[config.mk]
export PLATFORM = ihp-sg13g2
export DESIGN_NAME = glb_mcast_driver
export DESIGN_NICKNAME = d
export VERILOG_FILES = /design/src/rtl/glb_mcast_driver.sv
export SDC_FILE = /design/constraint.sdc
export NUM_CORES = 1
export LEC_CHECK = 0
export BUFFER_PORTS_ARGS = -buffer_cell sg13g2_buf_1
export CORE_MARGIN = 20
export CORE_UTILIZATION = 53
export CTS_CLUSTER_SIZE = 4
export DETAILED_ROUTE_END_ITERATION = 10
export HOLD_SLACK_MARGIN = 0.15
export PLACE_DENSITY = 0.89
export SETUP_SLACK_MARGIN = 0.15
export SYNTH_ARGS = -nofsm -noshare
export SYNTH_HDL_FRONTEND = slang
export SYNTH_SLANG_ARGS = --single-unit
[constraint.sdc]
create_clock -name clk -period 1.7 [get_ports clk]
set_clock_uncertainty 0.1 [all_clocks]
set_input_delay 0 -clock clk [delete_from_list [all_inputs] [get_ports clk]]
set_output_delay 0 -clock clk [all_outputs]
set_load 0.02 [all_outputs]
[src/rtl/glb_mcast_driver.sv]
// ---------------------------------------------------------------------------
// glb_mcast_driver
//
// Streams one tile of words from the global buffer onto a tagged multicast
// bus. Each word passes through a small staging FIFO. As each word leaves,
// it is tagged with its (row, col) position in the tile. The tile runs in
// row-major order and is sized by cfg_rows x cfg_cols, which are latched
// when start is accepted.
//
// Optional feature: define GLB_DRV_STALL_CNT_EN to add a 32-bit saturating
// count of bus stall cycles (bus_valid && !bus_ready).
//
// Ports
//   clk, rstn           clock, asynchronous active-low reset
//   start, abort        begin a tile / cancel the tile in progress
//   cfg_rows, cfg_cols  tile size, sampled when start is accepted
//   in_valid/in_ready/in_data                upstream word stream
//   bus_valid/bus_ready/bus_data             multicast bus
//   bus_row_id/bus_col_id                    tags for the current bus word
//   busy                tile in progress
//   done                one-cycle tile-complete pulse
//   stall_cnt           bus stall cycle count (GLB_DRV_STALL_CNT_EN only)
// ---------------------------------------------------------------------------
module glb_mcast_driver #(
  parameter int DATA_WIDTH = 16,
  parameter int NUM_ROW    = 4,
  parameter int NUM_COL    = 4,
  parameter int FIFO_DEPTH = 4
) (
  input  logic                                          clk,
  input  logic                                          rstn,
  input  logic                                          start,
  input  logic                                          abort,
  input  logic [$clog2(NUM_ROW):0]                      cfg_rows,
  input  logic [$clog2(NUM_COL):0]                      cfg_cols,
  input  logic                                          in_valid,
  output logic                                          in_ready,
  input  logic [DATA_WIDTH-1:0]                         in_data,
  output logic                                          bus_valid,
  input  logic                                          bus_ready,
  output logic [DATA_WIDTH-1:0]                         bus_data,
  output logic [((NUM_ROW > 1) ? $clog2(NUM_ROW) : 1)-1:0] bus_row_id,
  output logic [((NUM_COL > 1) ? $clog2(NUM_COL) : 1)-1:0] bus_col_id,
  output logic                                          busy,
  output logic                                          done
`ifdef GLB_DRV_STALL_CNT_EN
  ,
  output logic [31:0]                                   stall_cnt
`endif
);

  localparam int CR_W  = $clog2(NUM_ROW) + 1;
  localparam int CC_W  = $clog2(NUM_COL) + 1;
  localparam int RID_W = (NUM_ROW > 1) ? $clog2(NUM_ROW) : 1;
  localparam int CID_W = (NUM_COL > 1) ? $clog2(NUM_COL) : 1;
  localparam int PTR_W = $clog2(FIFO_DEPTH);
  localparam int CNT_W = PTR_W + 1;
  localparam int ACC_W = $clog2(NUM_ROW * NUM_COL + 1);

  typedef enum logic [1:0] {
    S_IDLE,
    S_RUN,
    S_DONE
  } state_t;

  state_t                  state_q, state_d;
  logic [CR_W-1:0]         cfg_rows_q;
  logic [CC_W-1:0]         cfg_cols_q;
  logic [DATA_WIDTH-1:0]   mem [FIFO_DEPTH];
  logic [PTR_W-1:0]        wr_ptr, rd_ptr;
  logic [CNT_W-1:0]        count;
  logic [ACC_W-1:0]        accepted;
  logic [ACC_W-1:0]        total;
  logic [RID_W-1:0]        row_q;
  logic [CID_W-1:0]        col_q;
  logic                    fifo_full, fifo_empty;
  logic                    push, pop;
  logic                    start_ok, last_beat, clear;
  logic                    col_last, row_last;

  assign fifo_full  = (count == CNT_W'(FIFO_DEPTH));
  assign fifo_empty = (count == '0);
  assign total      = ACC_W'(cfg_rows_q) * ACC_W'(cfg_cols_q);

  // Fullness comes from the registered count, so a pop in the same cycle
  // never opens a slot for a push.
  assign in_ready  = (state_q == S_RUN) && !fifo_full && (accepted < total);
  assign bus_valid = (state_q == S_RUN) && !fifo_empty;
  assign bus_data  = bus_valid ? mem[rd_ptr] : '0;
  assign bus_row_id = row_q;
  assign bus_col_id = col_q;
  assign busy = (state_q == S_RUN);
  assign done = (state_q == S_DONE);

  assign push  = in_valid && in_ready;
  assign pop   = bus_valid && bus_ready;
  assign clear = (state_q == S_RUN) && abort;

  assign col_last = (CC_W'(col_q) == cfg_cols_q - CC_W'(1));
  assign row_last = (CR_W'(row_q) == cfg_rows_q - CR_W'(1));

  // State register.
  always_ff @(posedge clk or negedge rstn) begin
    if (!rstn) state_q <= S_IDLE;
    else       state_q <= state_d;
  end

  // Next-state logic. Abort wins over completion. A start with a zero
  // dimension is dropped in IDLE.
  always_comb begin
    state_d   = state_q;
    start_ok  = 1'b0;
    last_beat = 1'b0;
    case (state_q)
      S_IDLE: begin
        if (start && (cfg_rows != '0) && (cfg_cols != '0)) begin
          state_d  = S_RUN;
          start_ok = 1'b1;
        end
      end
      S_RUN: begin
        if (abort) begin
          state_d = S_IDLE;
        end else if (pop && row_last && col_last) begin
          state_d   = S_DONE;
          last_beat = 1'b1;
        end
      end
      S_DONE:  state_d = S_IDLE;
      default: state_d = S_IDLE;
    endcase
  end

  // Tile size is captured only when a tile actually starts.
  always_ff @(posedge clk or negedge rstn) begin
    if (!rstn) begin
      cfg_rows_q <= '0;
      cfg_cols_q <= '0;
    end else if (start_ok) begin
      cfg_rows_q <= cfg_rows;
      cfg_cols_q <= cfg_cols;
    end
  end

  // FIFO storage. It needs no reset because the output is gated by
  // bus_valid.
  always_ff @(posedge clk) begin
    if (push) mem[wr_ptr] <= in_data;
  end

  // FIFO pointers and occupancy. Abort empties the FIFO.
  always_ff @(posedge clk or negedge rstn) begin
    if (!rstn) begin
      wr_ptr <= '0;
      rd_ptr <= '0;
      count  <= '0;
    end else if (clear) begin
      wr_ptr <= '0;
      rd_ptr <= '0;
      count  <= '0;
    end else begin
      if (push) wr_ptr <= wr_ptr + PTR_W'(1);
      if (pop)  rd_ptr <= rd_ptr + PTR_W'(1);
      case ({push, pop})
        2'b10:   count <= count + CNT_W'(1);
        2'b01:   count <= count - CNT_W'(1);
        default: count <= count;
      endcase
    end
  end

  // Accept counter and row-major tag counters. The tags return to (0,0)
  // after the final beat, so the next tile starts from a known position.
  always_ff @(posedge clk or negedge rstn) begin
    if (!rstn) begin
      accepted <= '0;
      row_q    <= '0;
      col_q    <= '0;
    end else if (clear || start_ok) begin
      accepted <= '0;
      row_q    <= '0;
      col_q    <= '0;
    end else begin
      if (push) accepted <= accepted + ACC_W'(1);
      if (last_beat) begin
        row_q <= '0;
        col_q <= '0;
      end else if (pop) begin
        if (col_last) begin
          col_q <= '0;
          row_q <= row_q + RID_W'(1);
        end else begin
          col_q <= col_q + CID_W'(1);
        end
      end
    end
  end

`ifdef GLB_DRV_STALL_CNT_EN
  // Stall counter. It restarts with each accepted tile and saturates at
  // all-ones.
  always_ff @(posedge clk or negedge rstn) begin
    if (!rstn) begin
      stall_cnt <= '0;
    end else if (start_ok) begin
      stall_cnt <= '0;
    end else if (bus_valid && !bus_ready && (stall_cnt != '1)) begin
      stall_cnt <= stall_cnt + 32'd1;
    end
  end
`endif

endmodule

After elaboration in Yosys (flattened, before gate mapping)
Memory sizes are Yosys's and may differ from the RTL's.
Index checks and enable logic that the tools add are counted.

word-level totals
  flip-flop bits (word level) = 24
  RAM bits = 64
  input bits = 28
  output and inout bits = 24
  logic and storage cells = 83
  memories kept = 1

cells by class
  add/subtract/negate cells = 9
  $mul = 1
  order comparisons = 1
  equal/unequal tests = 9
  muxes and demuxes = 28
  reduce and logical (&&, ||, !) cells = 25

memories
  memory  depth  bits a word  read ports  clocked after memory_dff  write ports  RTL line  source
  mem     4      16           1           0                         1            69        logic [DATA_WIDTH-1:0] mem [FIFO_DEPTH];

operator list
  kind                 number
  $mux 2               15
  $mux 16              1
  $reduce_bool 3->1    5
  $logic_and 1x1->1    10
  $mux 5               2
  $sub 3x1->3 const B  3
  $add 2x1->2 const B  4
  $mux 1               7
  $eq 2x3->1           2
  $pmux 3 s2           1
  $reduce_bool 2->1    3
  $add 5x1->5 const B  1
  $lt 5x5->1           1
  $mul 3x3->5          1
  $eq 2x1->1 const B   2
  $eq 2x2->1 const B   2
  $pmux 2 s2           1
  $reduce_and 2->1     2
  $add 3x1->3 const B  1
  $eq 3x3->1 const B   1
  $logic_not 3->1      1
  $mux 3               1
  $ne 3x2->1 const B   1
  $logic_not 1->1      2
  3 further kinds      3

Longest topological paths before layout
Gate-level depths: netlist (run 1).

  depth in word-level cells = 11
  gate-level depth with buffers = 12

Least setup slack after synthesis (run 1)
OpenSTA, ideal clock, no wires.

  path type = register to register
  start point = register cfg_cols_q[0]
  end point = memory mem[3][0]
  library setup time = 122 ps
  arrival = 1,424 ps
  setup slack = 54 ps
  stages on the path, launching flop included = 12
  path buffers = 4
  clock period less this slack = 1,646 ps
  cell sequence = dfrbpq_1 > buf_16 > and2_2 > nand3_1 > a21o_1 > and3_2 > o21ai_1 > buf_4 > and4_1 > buf_8 > buf_16 > mux2_1

between the ends
  longest elaborated chain between the ends = 6

RTL lines
  item                          RTL line  source
  start: declaration            68        logic [CC_W-1:0] cfg_cols_q;
  start signal: assignment      141       cfg_cols_q <= cfg_cols;
  $mul 3x3->5                   83        assign total = ACC_W'(cfg_rows_q) * ACC_W'(cfg_cols_q);
  $lt 5x5->1                    87        assign in_ready = (state_q == S_RUN) && !fifo_full && (accepted < total);
  $logic_and 1x1->1             87
  $logic_and 1x1->1             95        assign push = in_valid && in_ready;
  $mux 1                        148       if (push) mem[wr_ptr] <= in_data;
  $mux 1 (not written as such)  148
  end: declaration              69

No other way between the ends.

Worst setup path in the final report (run 1)
  start point = register cfg_cols_q[2]
  end point = memory mem[2][12]

Same word-level chain as after synthesis.

==> impl_metrics.ini, run 1 <==
[worst_setup_path]
path_max_fanout = 7
cp_delay_by_family_top = simple AND/OR/NAND/NOR gates
cp_slowest_stage_delay_ns = 0.30
worstPathCellList = nor2b_2 > a22oi_1 > a21o_1 > and3_2 > o21ai_1 > and4_2 > buf_8 > mux2_1
timing.critical_path.required_ns = 1.82
critical-path-slowest-cell = and4_2
worst_endpoint_data_arrival_time_ns = 1.93
timing_worst_setup_path_type = reg -> reg
worst-path-buf-inv = 1
crit_path_end_kind = register
critical_path_launch_point_type = register

[clock_tree]
cts_made_buffers = 17
cts.sinks = 88
clkLatencyLatePin_ns = 0.34
clkSlewWorstSetupHoldPaths_ns = 0.04
cts-root-to-sink-buffers = 2
clock_tree.root_cell = buf_4
cts_tree = done
h-tree-depth = 4

[yosys]
synth_seq_area_share = 0.4971
synth_area_mm2 = 0.008673
postSynthCellCount = 406
syn_area_per_cell_um2 = 21.36
synth.ff_latch_count = 88
synth_warnings = 1
netlist-cell-type-count = 38

[run_status]
failing_checks = fanout limit, setup timing
run_status = finished with violations

[final_layout]
nNetsFinal = 657
fraction_of_final_layout_cells_with_drive_strength_greater_than_1 = 0.1340
areaGrowthSynthToFinish_pct = 29.58
fin_util = 0.7056
insertedDiodeCount = 0
combined_area_of_the_multi_input_logic_cells_mm2 = 0.003817
layout.area.seq_mm2 = 0.004322
count_of_filler_cells_inserted_in_the_layout = 618

[placed_design]
port-buffer-count = 51
gp_congestion = 0.4929
place_hpwl_mm = 11.73
detailedPlace.worstSlack_ns = -0.01707

[global_route]
first_pass_grt_wire_length_mm = 28.86
vias_in_the_first_global_route = 4046
overflow = 0
number_of_antenna_violations_at_the_first_check_in_global_routing = 0
maximum_number_of_pins_on_one_net_before_global_route_repair = 17
global_route_usage_over_all_layers = 0.09161

[die]
core.rowCount = 33
die-area_mm2 = 0.02820
dieHeight_um = 167.9
floorplan.io_pins = 52
core_area_mm2 = 0.01593
fp.dieW_um = 167.9
initial_standard_cell_utilization_of_the_core = 0.5445
tap-cell-count = 0

[sta]
max_fanout_violation_count = 1
final_worst_path_period_need_ns = 1.809
timing.fmax_ghz = 0.5527
timing.final.max_slew_violations = 0
slew_headroom = 0.8889
final-setup-viol-count = 64
period_share = 1.064
grt_setup_unrepaired = yes
final_hold_viol_count = 0
layout_setup_ws_ns = -0.1093
timing.hold.ws_ns = 0.1780
worst_pin_slew_ns = 0.2787

[routing]
dr_wl_metal3_mm = 7.478
remaining_drc_errors = 0
wirelength_metal2_mm = 10.72
num_vias = 4200
detailedRoute.firstIterationViolations = 406
metal4_length_mm = 2.230
wl_per_cell_um = 31.84
ant_nets = 0
avgViaCountPerCell = 6.542
detail_route.wirelength_mm = 20.44
detail_route.first_pass.iterations = 5

[min_path]
min-delay-path-class = in -> reg

[run]
number_of_max_cap_violations = 0

[power_and_ir_drop]
worst_ir_drop_vdd_uv = 9126
power_density_of_the_placed_cells_mw_per_mm2 = 740.5
power_leakage_nw = 398.0
routing by layer:
metal	part of all wire	up-vias	global-route usage
Metal4	0.11	2	0.008891
Metal1	-	1927	-
Metal2	0.52	1960	0.2544
Metal3	0.37	311	0.1209
Metal5	0.00078	-	0
state kept, by name, summed over array words and instances (netlist names), 3 cells and up:
name        cells
mem            64
accepted        5
cfg_cols_q      3
cfg_rows_q      3
count           3
cells in the final DEF, fill, tap and decap left out, types with 3 or more instances in the layout:
cell,instances
inv_1,18
nor4_2,3
nand4_1,4
buf_2,11
nand3b_1,8
nand2b_1,8
and3_1,3
or2_1,3
nor3_1,9
nor2b_2,3
nand2_1,18
a21oi_1,7
buf_8,41
nor2b_1,7
buf_4,5
dfrbpq_1,82
or4_1,3
dlygate4sd3_1,37
nand3_1,10
a21oi_2,4
dfrbpq_2,6
mux4_1,16
nor3_2,4
a22oi_1,6
tiehi,64
o21ai_1,15
and2_1,22
mux2_1,72
xnor2_1,5
buf_1,103
a21o_1,8
nor2_1,22
Yosys cell counts:
cell type	count	area, um2
o21ai_1	15	136.1
inv_1	10	54.43
nand3b_1	8	101.6
a21oi_1	9	81.65
buf_1	14	101.6
buf_2	3	27.22
nand2_1	19	137.9
nor3_2	1	16.33
nor2b_1	10	90.72
buf_4	2	29.03
and3_2	1	12.70
dfrbpq_1	88	4311
buf_16	3	136.1
nor2_1	23	166.9
and2_1	22	199.6
xor2_1	2	29.03
or3_1	2	25.40
and2_2	1	10.89
nor3_1	12	108.9
buf_8	11	259.5
nor2_2	1	10.89
or2_1	3	27.22
and3_1	3	38.10
mux2_1	72	1306
a21oi_2	2	29.03
a22oi_1	6	65.09
nor4_2	2	43.55
xnor2_1	5	72.58
nand3_1	10	90.72
nor4_1	2	21.77
nand4_1	4	43.55
and4_1	2	29.03
mux4_1	16	609.6
tiehi	1	7.258
a221oi_1	1	14.52
nand2b_1	9	81.65
or4_1	3	43.55
a21o_1	8	101.6
report_power, final:
part / total [mW] / switching [mW] / internal [mW]
clock network: 1.36 / 0.587 / 0.771
logic: 2.76 / 1.15 / 1.61
registers: 4.21 / 0.396 / 3.81
final timing paths:
| path | startpoint | to | slack (ns) | cells past startpoint |
|---|---|---|---|---|
| hold / removal | in_data[3] | mem[1][3] | 0.18 | 3 |
| setup reg to reg | cfg_cols_q[2] | mem[2][12] | -0.11 | 8 |
| hold reg to reg | mem[3][8] | mem[3][8] | 0.22 | 1 |
| setup / recovery | cfg_cols_q[2] | mem[2][12] | -0.11 | 8 |
| min in group asynchronous | rstn | cfg_rows_q[0] | 0.20 | 2 |
| max in group asynchronous | rstn | rd_ptr[1] | 0.75 | 4 |
cells by family (layout without fill, tap and decap cells):
group                  after synthesis  after routing  share of synthesized area
multiplexers                        88             88                     0.2209
buffers and inverters               43            216                    0.07009
AO/OA/AOI/OAI                       41             41                    0.04935
AND/OR/NAND/NOR                    138            138                     0.1500
XOR/XNOR                             7              7                    0.01172
flip-flops                          88             88                     0.4971
other                                1             64                  0.0008368
layout make-up:
class / instances / share of cell area
Sequential cell: 88 / 0.3846
Multi-Input combinational cell: 274 / 0.3397
Clock buffer: 24 / 0.03939
Inverter: 10 / 0.004843
Timing Repair Buffer: 174 / 0.1863
Clock inverter: 8 / 0.003875
Tie cell: 64 / 0.04133
per-stage QoR:
stage / TNS (ns) / power, mW / instance area, um2 / instances
after floorplan: 0 / 5.855 / 9208 / 469
after global placement: 0 / 6.128 / 9379 / 532
after detailed placement: -0.1337 / 6.257 / 9379 / 532
after CTS: 0 / 7.874 / 10870 / 624
after global routing: -7.513 / 8.613 / 11240 / 642
final: -3.416 / 8.322 / 11240 / 642
worst register-to-register path: stages (launching register included):
cell      delay, ns
dfrbpq_2       0.25
nor2b_2        0.17
a22oi_1        0.13
a21o_1         0.15
and3_2         0.10
o21ai_1        0.19
and4_2         0.30
buf_8          0.12
mux2_1         0.17
repair_timing:
item	in CTS	in global routing
hold buffers	36	1
setup buffers	24	17
setup endpoints to repair	82	93
hold endpoints to repair	104	4
pin swaps	19	23
resized for setup	38	35
Power figures use the tool's default switching activity.
==> inputs of run 2 (changes only) <==
Clock period 1.7 ns to 1.6 ns, I/O delays scaled along.
==> run 2 against run 1 <==
Effect of this change: the run still ends with fanout limit, setup timing unresolved; clock power hardly changed; setup slack worse by 0.029 ns; register-to-register slack worse by 0.03 ns; total power is 3.2% higher; sequential share of layout area is 0.64 points higher; utilization is 1.1 points lower; via count is 4.8% lower; maximum frequency is 4.1% higher; final area is 1.6% lower; critical path type unchanged; largest cell class unchanged; largest power group unchanged.
==> impl_metrics.ini, run 2 (synthesis gave the netlist of run 1 again) <==
[worst_setup_path]
crit_path_end_kind = register
critical_path_launch_point_type = register
timing_worst_setup_path_type = reg -> reg
cp_slowest_stage_delay_ns = 0.22
worst-path-buf-inv = 4
timing.reg2reg.worst_path_depth = 11
worst_r2r_startpoint = cfg_cols_q[0]
crit_cells = 11
endpoint = mem[0][12]
worst_endpoint_data_arrival_time_ns = 1.86
ff2ff_setup_slack_ns = -0.14
cp-startpoint = cfg_cols_q[0]
r2r_end = mem[0][12]
timing.critical_path.required_ns = 1.72
worstPathCellList = buf_2 > o21ai_1 > a22oi_1 > a21o_1 > a21o_1 > a21oi_2 > buf_8 > nor4_2 > buf_2 > buf_8 > mux2_1
cp_delay_by_family_top = compound AO/OA/AOI/OAI gates
path_max_fanout = 8
critical-path-slowest-cell = dfrbpq_2

[routing]
dr_wl_metal3_mm = 7.000
remaining_drc_errors = 0
wl_per_cell_um = 30.23
detailedRoute.firstIterationViolations = 286
metal4_length_mm = 1.825
detail_route.first_pass.iterations = 4
avgViaCountPerCell = 6.304
num_vias = 3997
wirelength_metal2_mm = 10.34
maxUsedRoutingLayer = Metal4
ant_nets = 0
detail_route.wirelength_mm = 19.17

[run_status]
run_status = finished with violations
failing_checks = fanout limit, setup timing

[final_layout]
final_cell_mix = buf_1, dfrbpq_1, mux2_1, tiehi, buf_8
nNetsFinal = 656
stdcell_area_mm2 = 0.01106
finalNonFillerCells = 634
mostFrequentLayoutCell = buf_1
fin_util = 0.6944
areaGrowthSynthToFinish_pct = 27.51
max_flop_register = mem
largest_registers = mem: 64 flops, accepted: 5 flops
insertedDiodeCount = 0
number_of_flip_flops_in_the_largest_register = 64
fraction_of_final_layout_cells_with_drive_strength_greater_than_1 = 0.1467

[placed_design]
placed_cell_area_mm2 = 0.009462
place_hpwl_mm = 11.31
placed_cells = 544
port-buffer-count = 51
gp_congestion = 0.4932

[global_route]
first_pass_grt_wire_length_mm = 28.89
maximum_number_of_pins_on_one_net_before_global_route_repair = 17
vias_in_the_first_global_route = 3977
global_route_usage_over_all_layers = 0.09098
number_of_antenna_violations_at_the_first_check_in_global_routing = 0
overflow = 0

[clock_tree]
clkSlewWorstSetupHoldPaths_ns = 0.04
cts_tree = done
cts-root-to-sink-buffers = 2
cts.sinks = 88
h-tree-depth = 4
clock_tree.root_cell = buf_4
cts_made_buffers = 17
clkLatencyLatePin_ns = 0.34

[sta]
timing.final.max_slew_violations = 0
period_share = 1.087
final_hold_viol_count = 0
slew_headroom = 0.8920
grt_setup_unrepaired = yes
timing.fmax_ghz = 0.5752
layout_setup_ws_ns = -0.1386
final_worst_path_period_need_ns = 1.739
final-setup-viol-count = 71
max_fanout_violation_count = 1
timing.hold.ws_ns = 0.1699
worst_pin_slew_ns = 0.2708

[die]
tap-cell-count = 0
core.rowCount = 33
initial_standard_cell_utilization_of_the_core = 0.5445
fp.dieW_um = 167.9
floorplan.io_pins = 52
core_area_mm2 = 0.01593
die-area_mm2 = 0.02820
dieHeight_um = 167.9

[power_and_ir_drop]
worst_ir_drop_vdd_uv = 8422
power_leakage_nw = 404.5
total_power_mw = 8.590
power_density_of_the_placed_cells_mw_per_mm2 = 776.7

[min_path]
min-delay-path-class = in -> reg

[run]
number_of_max_cap_violations = 0
==> run 2: changes by cell type in the layout (fill, tap and decap cells not counted), sizes merged <==
cell         before  now
buf             161  156
dlygate4sd3      37   34
==> run 2: what timing repair did <==
item	4_1_cts	5_1_grt
endpoints found under the setup margin	86	92
pin swaps	19	10
endpoints found under the hold margin	112	5
setup buffers	18	13
gates resized for setup	41	28
hold buffers	32	2
==> run 2: final cells by class <==
type	count	area, um2
clock buffers	17	391.9
clock inverters	8	43.55
fillers	623	4868
inverters	10	54.43
multi-input cells	274	3836
flip-flops and latches	88	4324
tie cells	64	464.5
repair buffers	173	1945
==> run 2: worst min-delay path by stage <==
| stage | slack (ns) | start | depth (start not counted) | to |
|---|---|---|---|---|
| final | 0.17 | abort | 4 | state_q[1] |
| after global routing | 0.16 | in_data[8] | 3 | mem[3][8] |
| after CTS | -0.20 | in_data[9] | 2 | mem[3][9] |
| after detailed placement | 0.08 | cfg_rows[2] | 3 | cfg_rows_q[2] |
| after global placement | 0.07 | cfg_rows[1] | 3 | cfg_rows_q[1] |
| after floorplan | -0.004 | rstn | 0 | accepted[0] |
==> run 2: where the power goes <==
group	total, mW	internal (mW)	switching (mW)
clock network	1.36	0.770	0.591
logic	2.75	1.60	1.15
registers	4.48	4.05	0.427
==> run 2: routing by layer <==
metal / GRT usage / vias up
Metal3: 0.1197 / 233
Metal1: - / 1910
Metal2: 0.2559 / 1854
Metal4: 0.006143 / 0
Metal5: 0 / -
==> run 2: through the flow <==
stage | TNS (ns) | worst slack (ns)
2_1_floorplan | 0 | 0.02828
3_3_place_gp | -1.581 | -0.05489
5_1_grt | -11.10 | -0.2058
3_5_place_dp | -3.948 | -0.09930
4_1_cts | -0.5669 | -0.04999
6_report | -6.980 | -0.1386
==> run 2: worst min-delay path, delay by kind of cell <==
kind,cells,cell delay (ns)
buffers and inverters,2,0.43
and+or+nand+nor,2,0.15
